<file path="src/rtl/cdb_arbiter_if.sv">
// rtl/cdb_arbiter_if.sv - producer handshakes and CDB broadcast bundle for cdb_arbiter
interface cdb_arbiter_if #(
  parameter int DATA_W = 32,
  parameter int ROB_W  = 4
);
  logic              flush;

  logic              alu_valid;
  logic [ROB_W-1:0]  alu_rob_id;
  logic [DATA_W-1:0] alu_data;
  logic              alu_ready;

  logic              br_valid;
  logic [ROB_W-1:0]  br_rob_id;
  logic [DATA_W-1:0] br_data;
  logic              br_ready;

  logic              lsb_valid;
  logic [ROB_W-1:0]  lsb_rob_id;
  logic [DATA_W-1:0] lsb_data;
  logic              lsb_ready;

  logic              cdb_valid;
  logic [ROB_W-1:0]  cdb_rob_id;
  logic [DATA_W-1:0] cdb_data;
  logic [1:0]        cdb_src;
  logic [15:0]       cdb_busy_cycles;

  // Producer / snooper side
  modport master (
    output flush,
    output alu_valid, alu_rob_id, alu_data, input alu_ready,
    output br_valid,  br_rob_id,  br_data,  input br_ready,
    output lsb_valid, lsb_rob_id, lsb_data, input lsb_ready,
    input  cdb_valid, cdb_rob_id, cdb_data, cdb_src, cdb_busy_cycles
  );

  // Arbiter side
  modport slave (
    input  flush,
    input  alu_valid, alu_rob_id, alu_data, output alu_ready,
    input  br_valid,  br_rob_id,  br_data,  output br_ready,
    input  lsb_valid, lsb_rob_id, lsb_data, output lsb_ready,
    output cdb_valid, cdb_rob_id, cdb_data, cdb_src, cdb_busy_cycles
  );
endinterface

</file>
<file path="src/rtl/cdb_arbiter.sv">
// rtl/cdb_arbiter.sv - round-robin common data bus arbiter over three one-entry holding slots
module cdb_arbiter #(
  parameter int DATA_W = 32,
  parameter int ROB_W  = 4
) (
  input  logic       clk,
  input  logic       rst,
  cdb_arbiter_if.slave bus
);

  // Ports are indexed 0 = ALU, 1 = BR, 2 = LSB throughout
  logic [2:0]        in_valid;
  logic [ROB_W-1:0]  in_tag  [3];
  logic [DATA_W-1:0] in_data [3];

  logic [2:0]        held_q, held_d;
  logic [ROB_W-1:0]  tag_q   [3];
  logic [ROB_W-1:0]  tag_d   [3];
  logic [DATA_W-1:0] data_q  [3];
  logic [DATA_W-1:0] data_d  [3];
  logic [1:0]        last_q, last_d;

  logic              cdb_valid_q, cdb_valid_d;
  logic [ROB_W-1:0]  cdb_rob_q, cdb_rob_d;
  logic [DATA_W-1:0] cdb_data_q, cdb_data_d;
  logic [1:0]        cdb_src_q, cdb_src_d;
  logic [15:0]       busy_q, busy_d;

  logic [1:0]        p0, p1, p2;
  logic [1:0]        grant_idx;
  logic              grant_any;
  logic [2:0]        grant;
  logic [2:0]        ready;
  logic              multi_held;

  function automatic logic [1:0] next_port(input logic [1:0] p);
    return (p == 2'd2) ? 2'd0 : p + 2'd1;
  endfunction

  assign in_valid   = {bus.lsb_valid, bus.br_valid, bus.alu_valid};
  assign in_tag[0]  = bus.alu_rob_id;
  assign in_tag[1]  = bus.br_rob_id;
  assign in_tag[2]  = bus.lsb_rob_id;
  assign in_data[0] = bus.alu_data;
  assign in_data[1] = bus.br_data;
  assign in_data[2] = bus.lsb_data;

  // Round-robin pick: search starts just after the last granted port
  always_comb begin
    p0        = next_port(last_q);
    p1        = next_port(p0);
    p2        = next_port(p1);
    grant_any = 1'b1;
    grant_idx = p0;
    if (held_q[p0])      grant_idx = p0;
    else if (held_q[p1]) grant_idx = p1;
    else if (held_q[p2]) grant_idx = p2;
    else                 grant_any = 1'b0;
    grant = grant_any ? (3'b001 << grant_idx) : 3'b000;
  end

  // A slot accepts when empty or being drained this cycle; flush blocks all intake
  assign ready      = bus.flush ? 3'b000 : (~held_q | grant);
  assign multi_held = (held_q[0] & held_q[1]) | (held_q[0] & held_q[2]) | (held_q[1] & held_q[2]);

  // Next-state: broadcast the grant, drain it, then let new captures override the drain
  always_comb begin
    held_d      = held_q;
    tag_d       = tag_q;
    data_d      = data_q;
    last_d      = last_q;
    cdb_valid_d = 1'b0;
    cdb_rob_d   = cdb_rob_q;
    cdb_data_d  = cdb_data_q;
    cdb_src_d   = cdb_src_q;
    busy_d      = busy_q;
    if (bus.flush) begin
      held_d = 3'b000;
    end else begin
      if (multi_held && (busy_q != 16'hFFFF)) busy_d = busy_q + 16'd1;
      if (grant_any) begin
        cdb_valid_d       = 1'b1;
        cdb_rob_d         = tag_q[grant_idx];
        cdb_data_d        = data_q[grant_idx];
        cdb_src_d         = grant_idx;
        held_d[grant_idx] = 1'b0;
        last_d            = grant_idx;
      end
      // Tag 0 completes the handshake but carries nothing worth broadcasting
      for (int i = 0; i < 3; i++) begin
        if (in_valid[i] && ready[i] && (in_tag[i] != '0)) begin
          held_d[i] = 1'b1;
          tag_d[i]  = in_tag[i];
          data_d[i] = in_data[i];
        end
      end
    end
  end

  // State registers; reset empties every slot immediately
  always_ff @(posedge clk or posedge rst) begin
    if (rst) begin
      held_q      <= 3'b000;
      tag_q       <= '{default: '0};
      data_q      <= '{default: '0};
      last_q      <= 2'd2;
      cdb_valid_q <= 1'b0;
      cdb_rob_q   <= '0;
      cdb_data_q  <= '0;
      cdb_src_q   <= 2'd0;
      busy_q      <= 16'd0;
    end else begin
      held_q      <= held_d;
      tag_q       <= tag_d;
      data_q      <= data_d;
      last_q      <= last_d;
      cdb_valid_q <= cdb_valid_d;
      cdb_rob_q   <= cdb_rob_d;
      cdb_data_q  <= cdb_data_d;
      cdb_src_q   <= cdb_src_d;
      busy_q      <= busy_d;
    end
  end

  assign bus.alu_ready       = ready[0];
  assign bus.br_ready        = ready[1];
  assign bus.lsb_ready       = ready[2];
  assign bus.cdb_valid       = cdb_valid_q;
  assign bus.cdb_rob_id      = cdb_rob_q;
  assign bus.cdb_data        = cdb_data_q;
  assign bus.cdb_src         = cdb_src_q;
  assign bus.cdb_busy_cycles = busy_q;

endmodule

</file>
<file path="src/flat_wrapper.sv">
// flat-port wrapper written by rule: the top's interface ports become plain ports
module cdb_arbiter_flat 
#(
  parameter int DATA_W = 32,
  parameter int ROB_W  = 4
)
  (clk, rst, bus_flush, bus_alu_valid, bus_alu_rob_id, bus_alu_data, bus_alu_ready, bus_br_valid, bus_br_rob_id, bus_br_data, bus_br_ready, bus_lsb_valid, bus_lsb_rob_id, bus_lsb_data, bus_lsb_ready, bus_cdb_valid, bus_cdb_rob_id, bus_cdb_data, bus_cdb_src, bus_cdb_busy_cycles);
  cdb_arbiter_if #(.DATA_W(DATA_W), .ROB_W(ROB_W)) bus_i ();
  input  logic clk;
  input  logic rst;
  input wire logic [$bits(bus_i.flush)-1:0] bus_flush;
  input wire logic [$bits(bus_i.alu_valid)-1:0] bus_alu_valid;
  input wire logic [$bits(bus_i.alu_rob_id)-1:0] bus_alu_rob_id;
  input wire logic [$bits(bus_i.alu_data)-1:0] bus_alu_data;
  output wire logic [$bits(bus_i.alu_ready)-1:0] bus_alu_ready;
  input wire logic [$bits(bus_i.br_valid)-1:0] bus_br_valid;
  input wire logic [$bits(bus_i.br_rob_id)-1:0] bus_br_rob_id;
  input wire logic [$bits(bus_i.br_data)-1:0] bus_br_data;
  output wire logic [$bits(bus_i.br_ready)-1:0] bus_br_ready;
  input wire logic [$bits(bus_i.lsb_valid)-1:0] bus_lsb_valid;
  input wire logic [$bits(bus_i.lsb_rob_id)-1:0] bus_lsb_rob_id;
  input wire logic [$bits(bus_i.lsb_data)-1:0] bus_lsb_data;
  output wire logic [$bits(bus_i.lsb_ready)-1:0] bus_lsb_ready;
  output wire logic [$bits(bus_i.cdb_valid)-1:0] bus_cdb_valid;
  output wire logic [$bits(bus_i.cdb_rob_id)-1:0] bus_cdb_rob_id;
  output wire logic [$bits(bus_i.cdb_data)-1:0] bus_cdb_data;
  output wire logic [$bits(bus_i.cdb_src)-1:0] bus_cdb_src;
  output wire logic [$bits(bus_i.cdb_busy_cycles)-1:0] bus_cdb_busy_cycles;
  assign bus_i.flush = bus_flush;
  assign bus_i.alu_valid = bus_alu_valid;
  assign bus_i.alu_rob_id = bus_alu_rob_id;
  assign bus_i.alu_data = bus_alu_data;
  assign bus_alu_ready = bus_i.alu_ready;
  assign bus_i.br_valid = bus_br_valid;
  assign bus_i.br_rob_id = bus_br_rob_id;
  assign bus_i.br_data = bus_br_data;
  assign bus_br_ready = bus_i.br_ready;
  assign bus_i.lsb_valid = bus_lsb_valid;
  assign bus_i.lsb_rob_id = bus_lsb_rob_id;
  assign bus_i.lsb_data = bus_lsb_data;
  assign bus_lsb_ready = bus_i.lsb_ready;
  assign bus_cdb_valid = bus_i.cdb_valid;
  assign bus_cdb_rob_id = bus_i.cdb_rob_id;
  assign bus_cdb_data = bus_i.cdb_data;
  assign bus_cdb_src = bus_i.cdb_src;
  assign bus_cdb_busy_cycles = bus_i.cdb_busy_cycles;
  cdb_arbiter #(.DATA_W(DATA_W), .ROB_W(ROB_W)) u_core (.clk(clk), .rst(rst), .bus(bus_i));
endmodule
</file>
<file path="config.mk">
export PLATFORM = ihp-sg13g2
export DESIGN_NAME = cdb_arbiter_flat
export DESIGN_NICKNAME = d
export VERILOG_FILES = /design/src/rtl/cdb_arbiter_if.sv /design/src/rtl/cdb_arbiter.sv /design/src/flat_wrapper.sv
export SDC_FILE = /design/constraint.sdc
export NUM_CORES = 1
export LEC_CHECK = 0
export ABC_AREA = 1
export BUFFER_PORTS_ARGS = -buffer_cell sg13g2_buf_2
export CORE_UTILIZATION = 50
export CTS_BUF_LIST = sg13g2_buf_4
export DETAILED_ROUTE_END_ITERATION = 8
export PLACE_DENSITY = 0.76
export SYNTH_ARGS = -nofsm -noshare
export SYNTH_HDL_FRONTEND = slang
export SYNTH_SLANG_ARGS = --single-unit
</file>
<file path="constraint.sdc">
create_clock -name clk -period 5.7 [get_ports clk]
set_input_delay 0 -clock clk [delete_from_list [all_inputs] [get_ports clk]]
set_output_delay 0 -clock clk [all_outputs]
set_load 0.005 [all_outputs]
</file>
==> key figures, run 1 <==
Worst setup path
  – Crit Path Max Fanout: 8
  – CP Capture Type: flop
  – CP arrival: 2.81 ns
  – CP required: 5.98 ns
  – CP max stage cell: dlygate4sd3_1
  – Most frequent CP cell: nand2_1
  – Crit-path cells: inv_2 -> nor2_1 -> nand2_1 -> nand3_1 -> inv_1 -> nand2_1 -> nand2_1 -> inv_2 -> nand2_1 -> a21oi_1 -> nand2_1 -> nor2_1 -> dlygate4sd3_1 -> a21oi_1 -> dlygate4sd3_1
  – WS Path Type: reg2reg
  – Crit start category: flop
  – Crit-path max cell delay: 0.39 ns

Layout
  – Final nets: 1355
  – Leading cell types in the layout, fill and taps excluded: 171 x buf_2, 167 x dfrbpq_1, 151 x inv_1, 119 x dlygate4sd3_1, 116 x nand2_1
  – Non-filler instance count after layout: 1246
  – Final core utilization: 0.677
  – Synth-to-Final Area Change: 32.2%
  – Proportion of layout cells with a drive suffix above 1: 0.183
  – Inserted Diodes: 0
  – Commonest non-fill, non-tap cell in the layout: buf_2

Global routing
  – Total grt overflow: 0
  – Vias in the first global route: 7244
  – Tot GR Track Use: 0.105
  – Largest net degree at the start of global routing: 17
  – Antenna violations before repair: 0
  – First-pass GRT wire length: 48600 um

Floorplan
  – Num rows: 43
  – Initial core utilization: 0.512
  – Io pins: 172
  – Full die area: 40300 um^2
  – Die X: 201 um
  – Die Y: 201 um
  – Number of tapcells: 0
  – Core area: 26800 um^2

Drt
  – Antenna Nets Post-Route: 0
  – WL final: 31600 um
  – DRT iter0 DRCs: 455
  – Routed vias: 6953
  – Post-route DRC: 0
  – Drt via density: 5.58
  – Per-cell routed wire length: 25.4 um
  – DR pass1 iterations: 4

Timing
  – Fmax: 395 MHz
  – Fin Hold WS: 0.0497 ns
  – Min cycle time layout: 2.53 ns
  – Slew Limit Headroom: 0.854
  – Crit share post-route: 0.444
  – Max-fanout violation count: 1
  – Endpoints failing hold: 0
  – Skew final: 0.0133 ns
  – RSZ-0062 raised after global routing: no
  – Worst Tran Pin Value: 0.367 ns
  – Max Slew Vio Count: 0
  – Setup tns final: 0 ns
  – Final setup fails: 0

Place
  – Placed cell count: 1071
  – GPL Wtd Cong: 0.564
  – DP Wirelength: 22300 um
  – Number of I/O port buffers: 171

Synth
  – Sequential share of the synthesized area: 0.595
  – Average cell area after synthesis: 15.9 um^2
  – Synth Net Count: 979
  – Syn Inst Count: 865
  – Netlist cell types: 26
  – Number of synthesis warnings: 1
  – Leading post-synthesis cells by cell area: dfrbpq_1 60%, o21ai_1 6.7%, nand2_1 6.1%
  – Top_reg_cell synth: dfrbpq_1
  – Top-area cell type share of the netlist area: 0.595
  – Mapped Area: 13700 um^2
  – Largest area contributor in the netlist: dfrbpq_1
  – Synth Register Bits: 167

Clocking
  – TritonCTS clock tree: built
  – Total number of H-tree levels: 5
  – CTS Root Cell: buf_4
  – Clk buf depth: 3
  – TritonCTS Buffers: 49
  – CTS Sinks: 167
  – Clock transition at path regs: 0.05 ns
  – Post-CTS Setup Bufs: 0
  – Worst-skew pair later-pin latency: 0.40 ns

Outcome
  – Failing checks: max-fanout violations
  – Status: complete, but fails checks

Min path
  – HP Class: in2reg

Power and ir drop
  – Pwr dens: 210 nW/um^2
  – Worst VDD drop: 6.33 mV
  – Leak: 678 nW

Job
  – Max_cap viols: 0
Yosys cell counts (6+ instances only):
cell type	number
buf_2	9
dfrbpq_1	167
nor2_1	87
inv_1	144
a21oi_1	69
a22oi_1	20
buf_1	36
xnor2_1	8
nand3_1	44
nand2b_1	33
nand2_1	116
nor2b_1	6
o21ai_1	101
final cells by class:
type	instances	area, um^2
clock buffers	49	711
clock inverters	7	38.1
fillers	1263	8670
inverters	146	798
multi-input cells	502	4330
flip-flops and latches	167	8180
repair buffers	375	4110
registers in the layout (all words and copies together) (netlist names):
register / count
u_core.data_q: 96
u_core.bus.cdb_data: 32
u_core.bus.cdb_busy_cycles: 16
u_core.tag_q: 12
u_core.bus.cdb_rob_id: 4
u_core.held_q: 3
u_core.bus.cdb_src: 2
u_core.bus.cdb_valid: 1
u_core.last_q: 1
critical path: cells and delay by family (launching register included):
family	cells	cell delay, ns
and+or+nand+nor	8	1.04
AOI/OAI and AO/OA	2	0.19
buffers and inverters	5	0.99
DFF	1	0.20
power by group:
group | total (mW) | internal (mW) | switching (mW)
clock network | 0.612 | 0.318 | 0.294
registers | 2.19 | 2.07 | 0.114
logic | 1.01 | 0.414 | 0.595
worst paths after layout:
check / slack (ns) / start / cells past startpoint / endpoint
setup / recovery: 3.17 / u_core.last_q[1]$_DFFE_PP1P_ / 15 / u_core.data_q[75]$_DFFE_PP0P_
hold / removal: 0.05 / bus_br_valid / 4 / u_core.held_q[1]$_DFFE_PP0P_
setup reg to reg: 3.17 / u_core.last_q[1]$_DFFE_PP1P_ / 15 / u_core.data_q[75]$_DFFE_PP0P_
hold reg to reg: 0.29 / u_core.bus.cdb_data[27]$_DFFE_PP0P_ / 2 / u_core.bus.cdb_data[27]$_DFFE_PP0P_
max in group asynchronous: 4.08 / rst / 8 / u_core.bus.cdb_busy_cycles[15]$_DFFE_PP0P_
min in group asynchronous: 0.30 / rst / 3 / u_core.data_q[80]$_DFFE_PP0P_
through the flow:
step / power [mW] / setup WS (ns) / area (um^2)
finish: 3.81 / 3.17 / 18200
global route: 4.00 / 2.93 / 18200
CTS: 3.79 / 3.21 / 18200
detailed placement: 3.13 / 3.40 / 15500
global placement: 3.10 / 3.52 / 15500
floorplan: 2.77 / 2.65 / 13700
timing repair:
item | 4_1_cts | 5_1_grt
endpoints found under the setup margin | 0 | 0
endpoints found under the hold margin | 120 | 0
hold buffers | 119 | 0
gates resized for setup | 0 | 0
metal layers:
| layer | GRT usage | part of all wire | routed length [um] |
|---|---|---|---|
| Metal2 | 0.266 | 0.54 | 17200 |
| Metal3 | 0.159 | 0.42 | 13300 |
| Metal4 | 0.00619 | 0.039 | 1220 |
| Metal5 | 0 | 0.000095 | 3 |
cells by family (layout without fill, tap and decap cells):
| family | Yosys count | after routing | synth area share |
|---|---|---|---|
| and+or+nand+nor | 299 | 299 | 0.173 |
| buffers and inverters | 196 | 577 | 0.0897 |
| AOI/OAI and AO/OA | 192 | 192 | 0.130 |
| DFF | 167 | 167 | 0.595 |
| xor gates and xnor gates | 11 | 11 | 0.0116 |
No activity file was read; power rests on OpenSTA's default activity.
==> inputs of run 2 (changes only) <==
--- a/config.mk
+++ b/config.mk
@@ -5,12 +5,12 @@
 export SDC_FILE = /design/constraint.sdc
 export NUM_CORES = 1
 export LEC_CHECK = 0
-export ABC_AREA = 1
+export ABC_AREA = 0
 export BUFFER_PORTS_ARGS = -buffer_cell sg13g2_buf_2
 export CORE_UTILIZATION = 50
 export CTS_BUF_LIST = sg13g2_buf_4
 export DETAILED_ROUTE_END_ITERATION = 8
-export PLACE_DENSITY = 0.76
+export PLACE_DENSITY = 0.79
 export SYNTH_ARGS = -nofsm -noshare
 export SYNTH_HDL_FRONTEND = slang
 export SYNTH_SLANG_ARGS = --single-unit
==> constraint.sdc (replaced) <==
create_clock -name clk -period 2.19 [get_ports clk]
set_input_delay 0 -clock clk [delete_from_list [all_inputs] [get_ports clk]]
set_output_delay 0 -clock clk [all_outputs]
set_load 0.005 [all_outputs]
==> run 2 against run 1 <==
Net effect: the run still ends with max-fanout violations unresolved; non-clock buffer count fell by 14; wire length decreased by 4.1%; area after synthesis decreased by 3.2%; maximum frequency up 46%; synthesized cell count is 29% lower; combinational power increased by 16%; clock power rose to 2.6 times the previous value; sequential power grew 140%; sequential share of layout area increased by 1.7 points; worst setup slack got worse by 2.7 ns; worst hold slack gained 0.031 ns.
==> key figures, run 2 <==
Layout
  – Synth-to-Final Area Change: 31.6%
  – FF+latch area: 8180 um^2 (unchanged)
  – Inserted Diodes: 0 (unchanged)
  – Final core utilization: 0.677 (about the same)
  – Largest reg by FF count: u_core.data_q
  – Max FFs per register: 96 (unchanged)
  – Fin area: 17500 um^2 (-3.7%)
  – Area occupied by multi-input gates: 4450 um^2 (+2.7%)
  – Leading cell types in the layout, fill and taps excluded: 178 x buf_2, 167 x dfrbpq_1, 154 x nor2_1, 119 x dlygate4sd3_1, 110 x mux2_1
  – Commonest non-fill, non-tap cell in the layout: buf_2
  – Proportion of layout cells with a drive suffix above 1: 0.239 (+0.0564)
  – Fillers: 1093 (-13%)
  – Final nets: 1099 (-19%)
  – Non-filler instance count after layout: 990 (-21%)

Global routing
  – Tot GR Track Use: 0.105 (-0.000585)
  – First-pass GRT wire length: 46800 um (-3.8%)
  – Largest net degree at the start of global routing: 17 (unchanged)
  – Total grt overflow: 0 (unchanged)
  – Antenna violations before repair: 0 (unchanged)
  – Vias in the first global route: 6374 (-12%)

Min path
  – Hold Crit Start: bus_br_valid
  – HP Class: in2reg

Power and ir drop
  – Pwr dens: 455 nW/um^2 (+120%)
  – Pwr Total: 7.97 mW (+110%)
  – Reg power frac: 0.655 (+0.081)
  – Share of power burned in the clock network: 0.198 (+0.037)
  – Internal: 6.45 mW (+130%)
  – Sw frac: 0.190 (-0.0733)
  – NetSw: 1.51 mW (+51%)
  – Comb power frac: 0.147 (-0.118)
  – Worst VDD drop: 2.85 mV (-55%)
  – Leak: 678 nW (about the same)

Worst setup path
  – WS Path Type: reg2reg
  – CP max stage cell: dlygate4sd3_1
  – CP Capture Type: flop
  – Crit-path cells: buf_1 -> nand2b_1 -> a21oi_1 -> a21oi_1 -> nand3_1 -> dlygate4sd3_1 -> o21ai_1 -> dlygate4sd3_1
  – Crit Path Max Fanout: 5 (-3)
  – RR Startpoint: u_core.held_q[1]$_DFFE_PP0P_
  – CP Buf/Inv Count: 3 (-2)
  – CP required: 2.47 ns (-3.51 ns)
  – Crit start category: flop
  – CP arrival: 2.02 ns (-0.79 ns)
  – Crit-path leading delay family: buffers and inverters
  – Crit-path max cell delay: 0.39 ns (about the same)
  – CP Launch Point: u_core.held_q[1]$_DFFE_PP0P_

Place
  – Post-DP Area: 14800 um^2 (-4.4%)
  – Placed cell count: 815 (-24%)
  – DP Wirelength: 21400 um (-4.1%)
  – Place WS: 0.534 ns (-2.86 ns)
  – Number of I/O port buffers: 171 (unchanged)
  – GPL Wtd Cong: 0.564 (about the same)

Floorplan
  – Num rows: 42 (-2.3%)
  – Full die area: 39200 um^2 (-2.7%)
  – Die Y: 198 um (-1.3%)
  – Die X: 198 um (-1.3%)
  – Io pins: 172 (unchanged)
  – Initial core utilization: 0.515 (+0.00272)
  – Core area: 25800 um^2 (-3.7%)
  – Number of tapcells: 0 (unchanged)

Synth
  – Post-synth top cells: 167 x dfrbpq_1, 154 x nor2_1, 110 x mux2_1, 36 x nor4_1, 17 x buf_2
  – Average cell area after synthesis: 21.8 um^2 (+37%)
  – Sequential share of the synthesized area: 0.615 (+0.0199)
  – Mapped Area: 13300 um^2 (-3.2%)
  – Synth Register Bits: 167 (unchanged)
  – Leading post-synthesis cells by cell area: dfrbpq_1 62%, mux2_1 15%, nor2_1 8.4%
  – Largest area contributor in the netlist: dfrbpq_1
  – Number of synthesis warnings: 1 (unchanged)
  – Synth Net Count: 725 (-26%)
  – Netlist cell types: 32 (+23%)
  – Syn Inst Count: 611 (-29%)
  – Most frequent cell after synthesis: dfrbpq_1
  – Top-area cell type share of the netlist area: 0.615 (+0.0199)
  – Top_reg_cell synth: dfrbpq_1

Drt
  – Antenna Nets Post-Route: 0 (unchanged)
  – DRT iter0 DRCs: 333 (-27%)
  – Top sig layer: Metal5
  – Drt via density: 6.02 (+7.9%)
  – Routed vias: 5963 (-14%)
  – WL final: 30400 um (-4.1%)
  – WL Metal3: 12200 um (-8.2%)
  – DR pass1 iterations: 4 (unchanged)
  – Post-route DRC: 0 (unchanged)
  – Wire length on Metal4: 1050 um (-14%)
  – Per-cell routed wire length: 30.7 um (+21%)
  – Metal2 wire length: 17100 um (-0.52%)

Job
  – Max_cap viols: 0 (unchanged)

Clocking
  – CTS Sinks: 167 (unchanged)
  – Total number of H-tree levels: 5 (unchanged)
  – TritonCTS Buffers: 49 (unchanged)
  – TritonCTS clock tree: built
  – CTS Root Cell: buf_4
  – Clock transition at path regs: 0.05 ns (about the same)
  – Clk buf depth: 3 (unchanged)
  – Worst-skew pair later-pin latency: 0.39 ns (about the same)

Outcome
  – Status: complete, but fails checks
  – Failing checks: max-fanout violations

Timing
  – Worst Tran Pin Value: 0.471 ns (+0.104 ns)
  – Final setup fails: 0 (unchanged)
  – Endpoints failing hold: 0 (unchanged)
  – Max Slew Vio Count: 0 (unchanged)
  – Setup ws final: 0.454 ns (-2.72 ns)
  – Max-fanout violation count: 1 (unchanged)
  – RSZ-0062 raised after global routing: no
  – Slew Limit Headroom: 0.812 (-0.0416)
  – Crit share post-route: 0.793 (+0.349)
  – Fmax: 576 MHz (+46%)
  – Min cycle time layout: 1.74 ns (-0.793 ns)
  – Fin Hold WS: 0.0808 ns (+0.0311 ns)
  – Skew final: 0.0150 ns (+0.00168 ns)
  – Setup tns final: 0 ns (unchanged)
-- run 2: changes by cell type in the layout (fill, tap and decap cells not counted), sizes merged, moves of 54 or more --
cell,delta
nor2,+67
mux2,+110
a21oi,-54
nand2,-111
o21ai,-90
inv,-133
-- run 2: power groups by stage --
stage,combinational [mW],sequential [mW],clock (mW)
final,1.17,5.22,1.58
after global routing,1.29,5.27,1.74
after CTS,1.16,5.21,1.58
after detailed placement,1.01,5.25,0
after global placement,0.981,5.23,0
after floorplan,0.595,5.18,0
-- run 2: metal layers --
metal | track usage | up-vias
Metal5 | 0 | -
Metal4 | 0.00180 | 2
Metal3 | 0.150 | 158
Metal2 | 0.281 | 2809
Metal1 | - | 2994
-- run 2: kinds of logic after synthesis --
kind of cell,count (synthesis),synth area share
simple gates,249,0.158
flops,167,0.615
mux,110,0.150
buf+inv,51,0.0505
compound gates,32,0.0243
xor+xnor,2,0.00218
-- run 2: worst paths after layout --
path	end	slack, ns	cells after the start
worst max-delay path	u_core.tag_q[8]$_DFFE_PP0P_	0.45	8
worst min-delay path	u_core.data_q[37]$_DFFE_PP0P_	0.08	3
worst max register to register	u_core.tag_q[8]$_DFFE_PP0P_	0.45	8
worst min register to register	u_core.bus.cdb_busy_cycles[1]$_DFFE_PP0P_	0.30	2
max in group asynchronous	u_core.data_q[31]$_DFFE_PP0P_	1.11	6
min in group asynchronous	u_core.data_q[85]$_DFFE_PP0P_	0.40	4
-- run 2: area by class of cell --
class                           count  share of cell area
Clock buffer                       49              0.0407
Clock inverter                      7             0.00218
Inverter                           13             0.00415
Multi-Input combinational cell    393               0.254
Sequential cell                   167               0.468
Timing Repair Buffer              361               0.231
-- run 2: what timing repair did --
| action | 4_1_cts | 5_1_grt |
|---|---|---|
| setup buffers | 0 | 0 |
| resized for setup | 0 | 0 |
| hold endpoints to repair | 110 | 2 |
| hold buffers | 118 | 1 |
-- run 2: worst register-to-register path: stages, from the launching register on --
cell           delay, ns
dfrbpq_1            0.23
buf_1               0.16
nand2b_1            0.11
a21oi_1             0.12
a21oi_1             0.12
nand3_1             0.08
dlygate4sd3_1       0.38
o21ai_1             0.05
dlygate4sd3_1       0.39
==> inputs of run 3 (changes only) <==
--- a/config.mk
+++ b/config.mk
@@ -10,7 +10,7 @@
 export CORE_UTILIZATION = 50
 export CTS_BUF_LIST = sg13g2_buf_4
 export DETAILED_ROUTE_END_ITERATION = 8
-export PLACE_DENSITY = 0.79
+export PLACE_DENSITY = 0.76
 export SYNTH_ARGS = -nofsm -noshare
 export SYNTH_HDL_FRONTEND = slang
 export SYNTH_SLANG_ARGS = --single-unit
==> constraint.sdc (replaced) <==
create_clock -name clk -period 1.8 [get_ports clk]
set_input_delay 0 -clock clk [delete_from_list [all_inputs] [get_ports clk]]
set_output_delay 0 -clock clk [all_outputs]
set_load 0.005 [all_outputs]
==> run 3 against run 2 <==
Net effect: the run still ends with max-fanout violations unresolved; die area unchanged; clock power up 22%; clock-buffer cell count unchanged; sequential power up 22%; register-to-register slack worse by 0.22 ns; wire length down 1.9%; combinational power up 21%; clock skew up 0.0022 ns; worst setup slack worse by 0.22 ns; design area about the same; largest cell class unchanged; highest routed layer is now Metal4.
==> key figures, run 3 (same netlist as run 2, synthesis figures left out) <==
Outcome
  – Status: complete, but fails checks
  – Failing checks: max-fanout violations

Global routing
  – Antenna violations before repair: 0 (unchanged)
  – Tot GR Track Use: 0.102 (-0.00283)
  – Largest net degree at the start of global routing: 17 (unchanged)
  – Total grt overflow: 0 (unchanged)
  – Vias in the first global route: 6251 (-1.9%)
  – First-pass GRT wire length: 45200 um (-3.3%)

Drt
  – Drt via density: 5.85 (-2.9%)
  – Antenna Nets Post-Route: 0 (unchanged)
  – DR pass1 iterations: 5 (+1)
  – Routed vias: 5811 (-2.5%)
  – WL final: 29800 um (-1.9%)
  – DRT iter0 DRCs: 369 (+11%)
  – Post-route DRC: 0 (unchanged)
  – Per-cell routed wire length: 30.0 um (-2.3%)

Timing
  – Crit share post-route: 0.867 (+0.0748)
  – Fin Hold WS: 0.0627 ns (-0.0181 ns)
  – Slew Limit Headroom: 0.821 (+0.00894)
  – Endpoints failing hold: 0 (unchanged)
  – Worst Tran Pin Value: 0.449 ns (-0.0224 ns)
  – Setup tns final: 0 ns (unchanged)
  – Final setup fails: 0 (unchanged)
  – Max Slew Vio Count: 0 (unchanged)
  – Max-fanout violation count: 1 (unchanged)
  – Min cycle time layout: 1.56 ns (-0.175 ns)
  – Setup ws final: 0.239 ns (-0.215 ns)
  – RSZ-0062 raised after global routing: no
  – Skew final: 0.0171 ns (+0.00217 ns)
  – Fmax: 641 MHz (+11%)

Layout
  – Final core utilization: 0.677 (about the same)
  – Inserted Diodes: 0 (unchanged)
  – Synth-to-Final Area Change: 31.5% (about the same)
  – Max FFs per register: 96 (unchanged)
  – Largest reg by FF count: u_core.data_q
  – Final nets: 1103 (+0.36%)
  – Commonest non-fill, non-tap cell in the layout: buf_2
  – Leading cell types in the layout, fill and taps excluded: 184 x buf_2, 167 x dfrbpq_1, 154 x nor2_1, 116 x dlygate4sd3_1, 110 x mux2_1
  – Proportion of layout cells with a drive suffix above 1: 0.243 (+0.00407)

Clocking
  – CTS Root Cell: buf_4
  – Worst-skew pair later-pin latency: 0.40 ns (about the same)
  – TritonCTS clock tree: built
  – CTS Sinks: 167 (unchanged)
  – TritonCTS Buffers: 49 (unchanged)
  – Total number of H-tree levels: 5 (unchanged)
  – Clk buf depth: 3 (unchanged)
  – Clock transition at path regs: 0.04 ns (about the same)

Worst setup path
  – CP arrival: 1.84 ns (-0.18 ns)
  – WS Path Type: reg2reg
  – RR Startpoint: u_core.last_q[1]$_DFFE_PP1P_
  – Crit Path Max Fanout: 8 (+3)
  – CP max stage cell: nand3b_1
  – Crit start category: flop
  – Critical R2R Capture: u_core.bus.cdb_data[28]$_DFFE_PP0P_
  – Reg2reg setup slack: 0.24 ns (-0.22 ns)
  – CP required: 2.07 ns (-0.40 ns)
  – CP Capture Type: flop
  – Crit-path cells: nor2b_1 -> a21oi_1 -> nand3b_1 -> buf_1 -> buf_2 -> nor2_1 -> nor4_1
  – Crit-path max cell delay: 0.41 ns (+0.02 ns)
  – R2R depth: 7 (-1)

Place
  – DP Wirelength: 21500 um (+0.56%)
  – Place WS: 0.270 ns (-0.264 ns)
  – GPL Wtd Cong: 0.565 (+0.16%)
  – Number of I/O port buffers: 171 (unchanged)

Floorplan
  – Core area: 25800 um^2 (unchanged)
  – Die X: 198 um (unchanged)
  – Die Y: 198 um (unchanged)
  – Number of tapcells: 0 (unchanged)
  – Num rows: 42 (unchanged)
  – Initial core utilization: 0.515 (unchanged)
  – Io pins: 172 (unchanged)
  – Full die area: 39200 um^2 (unchanged)

Min path
  – Hold Path Depth: 5 (+2)
  – Hold Crit Endpoint: u_core.held_q[1]$_DFFE_PP0P_
  – HP Class: in2reg
  – Hold Crit Start: bus_br_valid

Power and ir drop
  – Pwr Total: 9.69 mW (+22%)
  – Pwr dens: 554 nW/um^2 (+22%)
  – Worst VDD drop: 4.50 mV (+58%)
  – Leak: 669 nW (-1.4%)

Job
  – Max_cap viols: 0 (unchanged)
==> run 3: cell count changes in the layout (fill, tap and decap cells not counted), sizes merged <==
cell | before | now
buf | 291 | 298
dlygate4sd3 | 119 | 116
==> run 3: repair_timing <==
action                    CTS  global route
hold buffers              116             0
gates resized for setup     0             0
hold endpoints to repair  121             0
setup buffers               0             0
==> run 3: area by class of cell <==
class | instances | area, um^2
Clock buffer | 49 | 711
Clock inverter | 7 | 38.1
Fill cell | 1148 | 8340
Inverter | 13 | 72.6
Multi-Input combinational cell | 393 | 4450
Sequential cell | 167 | 8180
Timing Repair Buffer | 365 | 4040
==> run 3: worst max path at each step <==
stage | to | slack (ns) | depth (start not counted) | from
global route | u_core.bus.cdb_data[28]$_DFFE_PP0P_ | 0.11 | 7 | u_core.last_q[1]$_DFFE_PP1P_
floorplan | u_core.bus.cdb_busy_cycles[0]$_DFFE_PP0P_ | 0.15 | 1 | rst
finish | u_core.bus.cdb_data[28]$_DFFE_PP0P_ | 0.24 | 7 | u_core.last_q[1]$_DFFE_PP1P_
global placement | u_core.bus.cdb_data[19]$_DFFE_PP0P_ | 0.33 | 7 | u_core.last_q[1]$_DFFE_PP1P_
detailed placement | u_core.bus.cdb_data[30]$_DFFE_PP0P_ | 0.27 | 7 | u_core.last_q[1]$_DFFE_PP1P_
CTS | u_core.bus.cdb_data[28]$_DFFE_PP0P_ | 0.26 | 7 | u_core.last_q[1]$_DFFE_PP1P_
==> run 3: per-stage QoR <==
stage | instance area [um^2] | cells
floorplan | 13300 | 611
global placement | 14800 | 822
detailed placement | 14800 | 822
CTS | 17500 | 994
global route | 17500 | 994
finish | 17500 | 994
==> run 3: per-layer routing <==
| metal | global-route usage | vias up | wire length, um |
|---|---|---|---|
| Metal1 | - | 3003 | - |
| Metal2 | 0.275 | 2688 | 17100 |
| Metal3 | 0.146 | 120 | 12000 |
| Metal4 | 0.000564 | 0 | 755 |
| Metal5 | 0 | - | 0 |
==> run 3: critical path, delay by kind of cell (launching register included) <==
kind	cells	cell delay (ns)
DFF	1	0.27
AOI/OAI and AO/OA	1	0.13
and+or+nand+nor	4	0.65
buffers and inverters	2	0.39
==> run 3: power breakdown <==
part | internal, mW | switching, mW
clock network | 1.01 | 0.922
logic | 0.829 | 0.581
registers | 6.01 | 0.341
total | 7.84 | 1.84
